<file path="config.mk">
export PLATFORM = ihp-sg13g2
export DESIGN_NAME = lif_layer
export DESIGN_NICKNAME = d
export VERILOG_FILES = /design/src/rtl/snn_pkg.sv /design/src/rtl/lif_update.sv /design/src/rtl/lif_layer.sv
export SDC_FILE = /design/constraint.sdc
export NUM_CORES = 2
export LEC_CHECK = 0
export ABC_CLOCK_PERIOD_IN_PS = 7750
export BUFFER_PORTS_ARGS = -buffer_cell sg13g2_buf_2
export CAP_MARGIN = 15
export CELL_PAD_IN_SITES_DETAIL_PLACEMENT = 1
export CELL_PAD_IN_SITES_GLOBAL_PLACEMENT = 2
export CORE_MARGIN = 22
export CORE_UTILIZATION = 35
export DETAILED_ROUTE_END_ITERATION = 6
export MAX_ROUTING_LAYER = Metal4
export PLACE_DENSITY_LB_ADDON = 0.1
export SLEW_MARGIN = 25
export SYNTH_ARGS = -nofsm -noshare
export SYNTH_HDL_FRONTEND = slang
export SYNTH_SLANG_ARGS = --single-unit
</file>
<file path="constraint.sdc">
create_clock -name clk_i -period 7.75 [get_ports clk_i]
set_input_delay 1.55 -clock clk_i [delete_from_list [all_inputs] [get_ports clk_i]]
set_output_delay 1.55 -clock clk_i [all_outputs]
set_load 0.02 [all_outputs]
</file>
<file path="src/rtl/snn_pkg.sv">
// Shared types, default neuron constants and saturating helpers for the
// spiking-network layers.
package snn_pkg;

  // Per-layer step sequencer states.
  typedef enum logic [1:0] {
    ST_IDLE   = 2'd0,
    ST_ACCUM  = 2'd1,
    ST_UPDATE = 2'd2,
    ST_DONE   = 2'd3
  } lif_state_t;

  // Default neuron dynamics, shared by every layer instance.
  localparam int DEF_THRESHOLD     = 32;
  localparam int DEF_THRESHOLD_INC = 4;
  localparam int DEF_THRESHOLD_DEC = 2;
  localparam int DEF_THRESHOLD_MIN = 16;
  localparam int DEF_LEAK_SHIFT    = 1;

  // Unsigned a + b, clamped to max_v. Callers cast down to their own width.
  function automatic logic [31:0] sat_add(input logic [31:0] a,
                                          input logic [31:0] b,
                                          input logic [31:0] max_v);
    logic [32:0] s;
    s = {1'b0, a} + {1'b0, b};
    if (s > {1'b0, max_v}) return max_v;
    return s[31:0];
  endfunction

  // Unsigned max(a - b, floor_v); an underflowing difference also yields floor_v.
  function automatic logic [31:0] sat_sub(input logic [31:0] a,
                                          input logic [31:0] b,
                                          input logic [31:0] floor_v);
    if (a < b) return floor_v;
    if ((a - b) < floor_v) return floor_v;
    return a - b;
  endfunction

endpackage

</file>
<file path="src/rtl/lif_update.sv">
// Combinational leak / integrate / fire / threshold-adapt step for one
// neuron. Purely combinational so a parallel layer can replicate it.
module lif_update
  import snn_pkg::*;
#(
  parameter int VW            = 12,
  parameter int ACC_W         = 11,
  parameter int THRESHOLD_INC = DEF_THRESHOLD_INC,
  parameter int THRESHOLD_DEC = DEF_THRESHOLD_DEC,
  parameter int THRESHOLD_MIN = DEF_THRESHOLD_MIN,
  parameter int LEAK_SHIFT    = DEF_LEAK_SHIFT
) (
  input  logic [VW-1:0]    v_i,
  input  logic [VW-1:0]    thr_i,
  input  logic [ACC_W-1:0] acc_i,
  output logic [VW-1:0]    v_next_o,
  output logic [VW-1:0]    thr_next_o,
  output logic             fire_o
);

  localparam logic [31:0] VMAX = 32'((64'd1 << VW) - 64'd1);

  logic [VW-1:0] w_leaked;
  logic [VW-1:0] w_vn;

  // Leak, integrate with saturation, then compare against the pre-update threshold.
  always_comb begin
    w_leaked = v_i - (v_i >> LEAK_SHIFT);
    w_vn     = VW'(sat_add(32'(w_leaked), 32'(acc_i), VMAX));
    fire_o   = (w_vn >= thr_i);
    if (fire_o) begin
      v_next_o   = '0;
      thr_next_o = VW'(sat_add(32'(thr_i), 32'(THRESHOLD_INC), VMAX));
    end else begin
      v_next_o   = w_vn;
      thr_next_o = VW'(sat_sub(32'(thr_i), 32'(THRESHOLD_DEC), 32'(THRESHOLD_MIN)));
    end
  end

endmodule

</file>
<file path="src/rtl/lif_layer.sv">
// Time-multiplexed fully-connected layer of leaky integrate-and-fire neurons.
// One accumulate/update datapath walks every (neuron, input) pair per step.
//
// Handshake: a timestep is accepted on a rising clk edge where step_valid_i
// and step_ready_o are both high; step_valid_i while not ready is ignored.
// spike_valid_o is a one-cycle pulse marking a new spike_o; step_ready_o
// stays low through that pulse and rises the cycle after it.
module lif_layer
  import snn_pkg::*;
#(
  parameter int N_IN          = 8,
  parameter int N_OUT         = 10,
  parameter int WIDTH_P       = 8,
  parameter int THRESHOLD     = DEF_THRESHOLD,
  parameter int THRESHOLD_INC = DEF_THRESHOLD_INC,
  parameter int THRESHOLD_DEC = DEF_THRESHOLD_DEC,
  parameter int THRESHOLD_MIN = DEF_THRESHOLD_MIN,
  parameter int LEAK_SHIFT    = DEF_LEAK_SHIFT,
  localparam int VW = WIDTH_P + $clog2(N_IN) + 1,
  localparam int AW = $clog2(N_IN * N_OUT)
) (
  input  logic               clk_i,
  input  logic               rst_i,
  input  logic               clear_i,
  input  logic [N_IN-1:0]    spike_i,
  input  logic               step_valid_i,
  output logic               step_ready_o,
  output logic [N_OUT-1:0]   spike_o,
  output logic               spike_valid_o,
  input  logic               w_we_i,
  input  logic [AW-1:0]      w_addr_i,
  input  logic [WIDTH_P-1:0] w_data_i,
  output logic [1:0]         dbg_state_o
);

  localparam int ACC_W = WIDTH_P + $clog2(N_IN);
  localparam int NW    = N_IN * N_OUT;
  localparam int IW    = (N_IN > 1) ? $clog2(N_IN) : 1;
  localparam int JW    = (N_OUT > 1) ? $clog2(N_OUT) : 1;
  localparam logic [IW-1:0] I_LAST = IW'(N_IN - 1);
  localparam logic [JW-1:0] J_LAST = JW'(N_OUT - 1);
  localparam logic [AW:0]   NW_L   = (AW + 1)'(NW);
  localparam logic [AW-1:0] N_IN_A = AW'(N_IN);

  lif_state_t         r_state;
  lif_state_t         w_state_next;
  logic [IW-1:0]      r_i;
  logic [JW-1:0]      r_j;
  logic [ACC_W-1:0]   r_acc;
  logic [N_IN-1:0]    r_spike_q;
  logic [N_OUT-1:0]   r_spike_q_out;
  logic [N_OUT-1:0]   r_spike_o;
  logic               r_spike_valid;
  logic [WIDTH_P-1:0] r_w   [NW];
  logic [VW-1:0]      r_v   [N_OUT];
  logic [VW-1:0]      r_thr [N_OUT];

  logic               w_accept;
  logic [AW-1:0]      w_rd_addr;
  logic [ACC_W-1:0]   w_addend;
  logic [VW-1:0]      w_v_next;
  logic [VW-1:0]      w_thr_next;
  logic               w_fire;

  // The pulse cycle is excluded so ready rises only after spike_valid_o falls.
  assign step_ready_o  = (r_state == ST_IDLE) && !r_spike_valid;
  assign w_accept      = step_ready_o && step_valid_i;
  assign spike_o       = r_spike_o;
  assign spike_valid_o = r_spike_valid;
  assign dbg_state_o   = r_state;

  // Combinational RAM read: a same-cycle write to this address is seen next cycle.
  assign w_rd_addr = AW'(r_j) * N_IN_A + AW'(r_i);
  assign w_addend  = r_spike_q[r_i] ? ACC_W'(r_w[w_rd_addr]) : '0;

  lif_update #(
    .VW            (VW),
    .ACC_W         (ACC_W),
    .THRESHOLD_INC (THRESHOLD_INC),
    .THRESHOLD_DEC (THRESHOLD_DEC),
    .THRESHOLD_MIN (THRESHOLD_MIN),
    .LEAK_SHIFT    (LEAK_SHIFT)
  ) u_update (
    .v_i        (r_v[r_j]),
    .thr_i      (r_thr[r_j]),
    .acc_i      (r_acc),
    .v_next_o   (w_v_next),
    .thr_next_o (w_thr_next),
    .fire_o     (w_fire)
  );

  // State register; reset and clear both abandon any step in flight.
  always_ff @(posedge clk_i) begin
    if (rst_i || clear_i) r_state <= ST_IDLE;
    else                  r_state <= w_state_next;
  end

  // Next-state: N_IN accumulate cycles plus one update cycle per neuron.
  always_comb begin
    w_state_next = r_state;
    unique case (r_state)
      ST_IDLE:   if (w_accept) w_state_next = ST_ACCUM;
      ST_ACCUM:  if (r_i == I_LAST) w_state_next = ST_UPDATE;
      ST_UPDATE: w_state_next = (r_j == J_LAST) ? ST_DONE : ST_ACCUM;
      ST_DONE:   w_state_next = ST_IDLE;
      default:   w_state_next = ST_IDLE;
    endcase
  end

  // Step datapath: latch inputs, walk (j, i), accumulate, collect fire bits.
  always_ff @(posedge clk_i) begin
    if (rst_i || clear_i) begin
      r_i           <= '0;
      r_j           <= '0;
      r_acc         <= '0;
      r_spike_q     <= '0;
      r_spike_q_out <= '0;
    end else begin
      case (r_state)
        ST_IDLE: begin
          if (w_accept) begin
            r_spike_q     <= spike_i;
            r_i           <= '0;
            r_j           <= '0;
            r_acc         <= '0;
            r_spike_q_out <= '0;
          end
        end
        ST_ACCUM: begin
          r_acc <= r_acc + w_addend;
          if (r_i != I_LAST) r_i <= r_i + 1'b1;
        end
        ST_UPDATE: begin
          r_spike_q_out[r_j] <= w_fire;
          if (r_j != J_LAST) begin
            r_j   <= r_j + 1'b1;
            r_i   <= '0;
            r_acc <= '0;
          end
        end
        default: ;
      endcase
    end
  end

  // Output register: publish the step's spikes with a one-cycle valid pulse.
  always_ff @(posedge clk_i) begin
    if (rst_i || clear_i) begin
      r_spike_o     <= '0;
      r_spike_valid <= 1'b0;
    end else begin
      r_spike_valid <= (r_state == ST_DONE);
      if (r_state == ST_DONE) r_spike_o <= r_spike_q_out;
    end
  end

  // Neuron state: membrane and adaptive threshold, written back in UPDATE.
  always_ff @(posedge clk_i) begin
    if (rst_i || clear_i) begin
      for (int k = 0; k < N_OUT; k++) begin
        r_v[k]   <= '0;
        r_thr[k] <= VW'(THRESHOLD);
      end
    end else if (r_state == ST_UPDATE) begin
      r_v[r_j]   <= w_v_next;
      r_thr[r_j] <= w_thr_next;
    end
  end

  // Weight RAM: writable in any state; clear keeps it, reset zeroes it.
  always_ff @(posedge clk_i) begin
    if (rst_i) begin
      for (int k = 0; k < NW; k++) r_w[k] <= '0;
    end else if (w_we_i && ({1'b0, w_addr_i} < NW_L)) begin
      r_w[w_addr_i] <= w_data_i;
    end
  end

endmodule

</file>
-- After elaboration in Yosys (flattened, before gate mapping)
Memory sizes are Yosys's and may differ from the RTL's. A register that Yosys moved wholly into a read port is not among the register bits.
Index checks and enable logic that the tools add are counted.
- memories: 3
- word-level logic and storage cells: 120
- output and inout port bits: 14
- RAM bits: 880
- flip-flop bits (word level): 49
- latch bits: 0
- bits in read-only memories: 0
- multipliers: 0
- shifts and indexed selects: 0
- div/mod/pow operators: 0
- equality and inequality tests: 11
- mux-type cells: 63
- reductions and logical operators: 18
- bitwise gates (word level): 0
- $add $sub $neg: 8
- magnitude comparators: 9
- memories (name ; words ; bits a word ; rd ports ; clocked after Yosys merged registers in ; write ports ; line ; source):
    r_w ; 80 ; 8 ; 1 ; 0 ; 80 ; lif_layer.sv:54 ; logic [WIDTH_P-1:0] r_w [NW];
    r_thr ; 10 ; 12 ; 1 ; 1 ; 10 ; lif_layer.sv:56 ; logic [VW-1:0] r_thr [N_OUT];
    r_v ; 10 ; 12 ; 1 ; 1 ; 10 ; lif_layer.sv:55 ; logic [VW-1:0] r_v [N_OUT];
- operator list (kind ; number):
    2-to-1 mux 12 bit ; 12
    case mux 11 bit (3 select lines) ; 1
    < comparator 32 x 5 -> 1 bit (second input constant) ; 1
    2-to-1 mux 4 bit ; 8
    greater-than comparator 13 x 12 -> 1 bit (second input constant) ; 2
    OR reduction 12 bit ; 2
    2-to-1 mux 1 bit ; 23
    2-to-1 mux 11 bit ; 2
    case mux 10 bit (2 select lines) ; 1
    2-to-1 mux 8 bit ; 2
    adder 12 x 11 -> 13 bit ; 1
    adder 12 x 3 -> 13 bit (second input constant) ; 1
    subtractor 12 x 2 -> 13 bit (second input constant) ; 1
    greater-or-equal comparator 12 bit ; 1
    < comparator 12 x 2 -> 1 bit (second input constant) ; 1
    subtractor 12 x 11 -> 12 bit ; 1
    adder 11 x 8 -> 11 bit ; 1
    bitwise mux 10 bit ; 1
    2-to-1 mux 10 bit ; 1
    2-to-1 mux 3 bit ; 3
    case mux 3 bit (3 select lines) ; 1
    != test 2 bit (second input constant) ; 4
    case mux 2 bit (4 select lines) ; 1
    case mux 4 bit (2 select lines) ; 1
    other kinds (27) ; 36

-- Depth between registers and ports, before layout
- depth after elaboration: 13
- depth in mapped cells: 29
- depth with buffers taken out: 16

-- Modules after synthesis
A second synthesis with hierarchy kept.
- cell total of the unflattened synthesis: 5447
- area, all modules: 103747.3 µm²
- by module, submodules not included (module ; area an instance (µm²) ; times used ; cells each):
    lif_layer ; 100060.7 ; 1 ; 5072
    lif_update ; 3686.6 ; 1 ; 375

-- Least setup slack after synthesis
OpenSTA, ideal clock, no wires.
- path kind: flip-flop to flip-flop
- start: register (tool-made name)
- end: memory r_thr[10][10]
- data arrival time: 3.126 ns
- cell stages (with the launch flop): 27
- path buffers: 10
- slack: 4.494 ns
- required time: 7.620 ns
- setup time: 0.130 ns
- cell sequence: dfrbpq_1 buf_16 buf_16 mux4_1 mux4_1 buf_8 nand3_1 a221oi_1 buf_8 mux2_1 a221oi_1 buf_8 nor2b_2 o21ai_1 buf_4 and4_1 nor4_2 nand2_2 buf_4 or2_1 o21ai_1 buf_8 a221oi_1 a21o_1 buf_8 buf_16 o21ai_1
- RTL lines (what ; line):
    end, declared ; lif_layer.sv:56

==> flow_summary_export.csv <==
group,metric,value,unit
power,leakagePower,11000,nW
timing,finalSetupViolCount,0,
timing,timing.fmax,0.176,GHz
global_route,grt_pass1_vias,45100,
setup_path,start_kind,"flip-flop",
timing,final_hold_viol_count,0,
finish,layout.nets,6795,
global_route,overflow,0,
floorplan,io_pins,42,
finish,final-seq-area,52800,µm²
floorplan,core,294000,µm²
power,power_density,112,nW/µm²
yosys,syn_inst,5496,
clock_network,cts_setup_buffers,0,
setup_path,crit_type,"flip-flop to flip-flop",
drt,drt_wl_total,250,mm
timing,report.final.slew_viol_count,0,
yosys,synth_largest_area_cell,"dfrbpq_1",
drt,dr.pass1.iters,5,
place,dpl-instance-area,110000,µm²
setup_path,critPathArrivalTime,6.01,ns
drt,ant_nets,0,
finish,fill_cells,19600,
floorplan,initial_utilization,35.3,%
timing,final.period_utilization,73.4,%
setup_path,crit_end,"r_v[6][8]",
global_route,gr-usage-all-layers,12.7,%
floorplan,die_y,588,µm
timing,tns,0,ns
clock_network,cts_buffer_depth,4,
finish,layout-drive-gt1-share,3.88,%
drt,wire_per_inst,37.0,µm
status,outcome,"finished, violations left",
min_path,hold_start,"r_v[9][1]",
yosys,yosysSeqAreaShare,50.9,%
timing,hold_ws,0.281,ns
floorplan,fp-row-count,143,
finish,postLayoutCellArea,119000,µm²
clock_network,clkSlewWorstSetupHoldPaths,0.03,ns
setup_path,r2r_slack,2.06,ns
clock_network,cts.repair.resized,0,
drt,drt-vias-per-instance,6.07,
yosys,synth_area,104000,µm²
setup_path,reg2regPathDepth,23,
min_path,hp-class,"flip-flop to flip-flop",
clock_network,clock_latency,0.44,ns
global_route,grt_max_degree,17,
timing,rsz0062_at_grt,"false",
drt,drcViolationCount,0,
yosys,syn_avg_cell_area,18.9,µm²
yosys,synth_top_cell_area_share,50.9,%
yosys,synth_seq_cells,1077,
clock_network,cts_tree,"done",
flow_run,drv_cap,0,
global_route,antenna_found_initial,2,
yosys,yosysMostFrequentCell,"dfrbpq_1",
setup_path,endpoint_kind,"flip-flop",
timing,fin_crit,5.69,ns
yosys,yosys_warnings,3,
setup_path,worstReg2RegEnd,"r_v[6][8]",
clock_network,clock-sinks,1077,
clock_network,hold_buffers,0,
yosys,synth-main-ff-cell,"dfrbpq_1",
finish,area_delta_synth_final,14.5,%
yosys,synth.top_cells.by_count,"dfrbpq_1, nand2_1, o21ai_1",
floorplan,die_x,588,µm
setup_path,cp.required,8.07,ns
finish,multiInputGateArea,44100,µm²
clock_network,cts_root_buffer,"buf_16",
power,vdd.ir_drop.worst,2680,µV
setup_path,cp_max_fo,8,
drt,vias,41200,
timing,max-slew-margin-rel,65.8,%
clock_network,cts_htree_levels,5,
place,hpwl,189,mm
place,port_buffers,41,
timing,worst_pin_slew,0.859,ns
global_route,grt_pass1_wl,364,mm
yosys,synthTopCellsByArea,"dfrbpq_1, mux4_1, o21ai_1, nand2_1, mux2_1",
clock_network,numCtsBuffers,184,
drt,drtIter0Drc,1637,
status,violations,"max-fanout violations",
timing,fin_worst_skew,0.0224,ns
place,place_congestion,0.564,
floorplan,die_area,346000,µm²
yosys,ys_types,43,
floorplan,nWellTaps,0,
timing,drv_fanout,1,
==> layout make-up <==
class | count | share of cell area, %
sequential | 1077 | 44.4
multi-input combinational | 3685 | 37.1
inverter | 68 | 0.319
clock inverter | 2 | 0.0107
clock buffer | 191 | 7.30
tie | 1077 | 6.58
antenna | 1 | 0.00459
timing repair buffer | 674 | 4.19
==> registers in the layout, summed over array words and instances (netlist names), named ones only <==
register	cells
r_j	4
spike_o	10
r_i	3
r_acc	11
dbg_state_o	2
r_thr	192
r_spike_q	8
spike_valid_o	1
r_w	640
r_v	192
r_spike_q_out	10
==> routing by layer <==
layer / global-route usage, % / vias up / wire, µm
Metal5: - / - / 0
Metal4: 0.0823 / 0 / 2820
Metal3: 15.4 / 284 / 114000
Metal2: 22.1 / 19400 / 134000
Metal1: - / 21400 / -
==> worst min path at each step <==
stage,to,slack (ns),cells past startpoint
after global routing,r_v[5][7],0.29,2
after detailed placement,r_v[9][1],0.28,2
after CTS,r_thr[10][0],0.28,2
final,r_v[9][1],0.28,2
after global placement,r_v[12][6],0.27,2
after floorplan,r_thr[4][1],0.26,2
==> worst max-delay path, cell delays in order (launching register included) <==
cell and delay, ns:
dfrbpq_1 0.41, buf_1 0.31, buf_1 0.40, mux4_1 0.27
mux4_1 0.34, nand3_1 0.13, a221oi_1 0.22, buf_1 0.22
buf_1 0.20, mux2_1 0.21, a221oi_1 0.21, buf_1 0.22
nor2b_2 0.15, o21ai_1 0.16, and4_1 0.16, nor4_2 0.29
nand2_2 0.19, or2_1 0.15, o21ai_1 0.17, buf_1 0.27
nand4_1 0.40, buf_1 0.24, o21ai_1 0.13, and2_1 0.11
==> through the flow <==
stage	utilization, %	setup slack [ns]	total power [mW]	std cells
floorplan	-	4.49	7.78	6572
global placement	37.4	2.17	7.87	6581
detailed placement	37.4	2.04	7.87	6581
CTS	40.4	2.05	13.3	6774
global route	40.4	1.59	13.6	6775
finish	40.4	2.06	13.2	6775
==> power breakdown <==
group	internal [mW]	switching (mW)
Clock	3.59	1.83
Sequential	7.53	0.00370
Combinational	0.0784	0.202
==> placed cells by master (no fill, tap or decap), types with 65 or more instances in the layout <==
cell type,count
mux4_1,304
nor2b_1,281
a22oi_1,65
nor2_1,170
inv_1,66
mux2_1,308
nand2b_1,408
dfrbpq_1,1077
buf_16,191
tiehi,1077
o21ai_1,819
a21oi_1,90
nand2_1,876
buf_1,627
==> cells by family (layout without fill, tap and decap cells) <==
kind of cell | Yosys count | in the layout | share of synthesized area [%]
flops | 1077 | 1077 | 50.9
xor+xnor | 38 | 38 | 0.532
other cells | 1 | 1078 | 0.00700
simple gates | 2005 | 2005 | 16.0
buf+inv | 733 | 935 | 6.57
mux | 612 | 612 | 16.6
compound gates | 1030 | 1030 | 9.39
No activity file was read; power rests on OpenSTA's default activity.
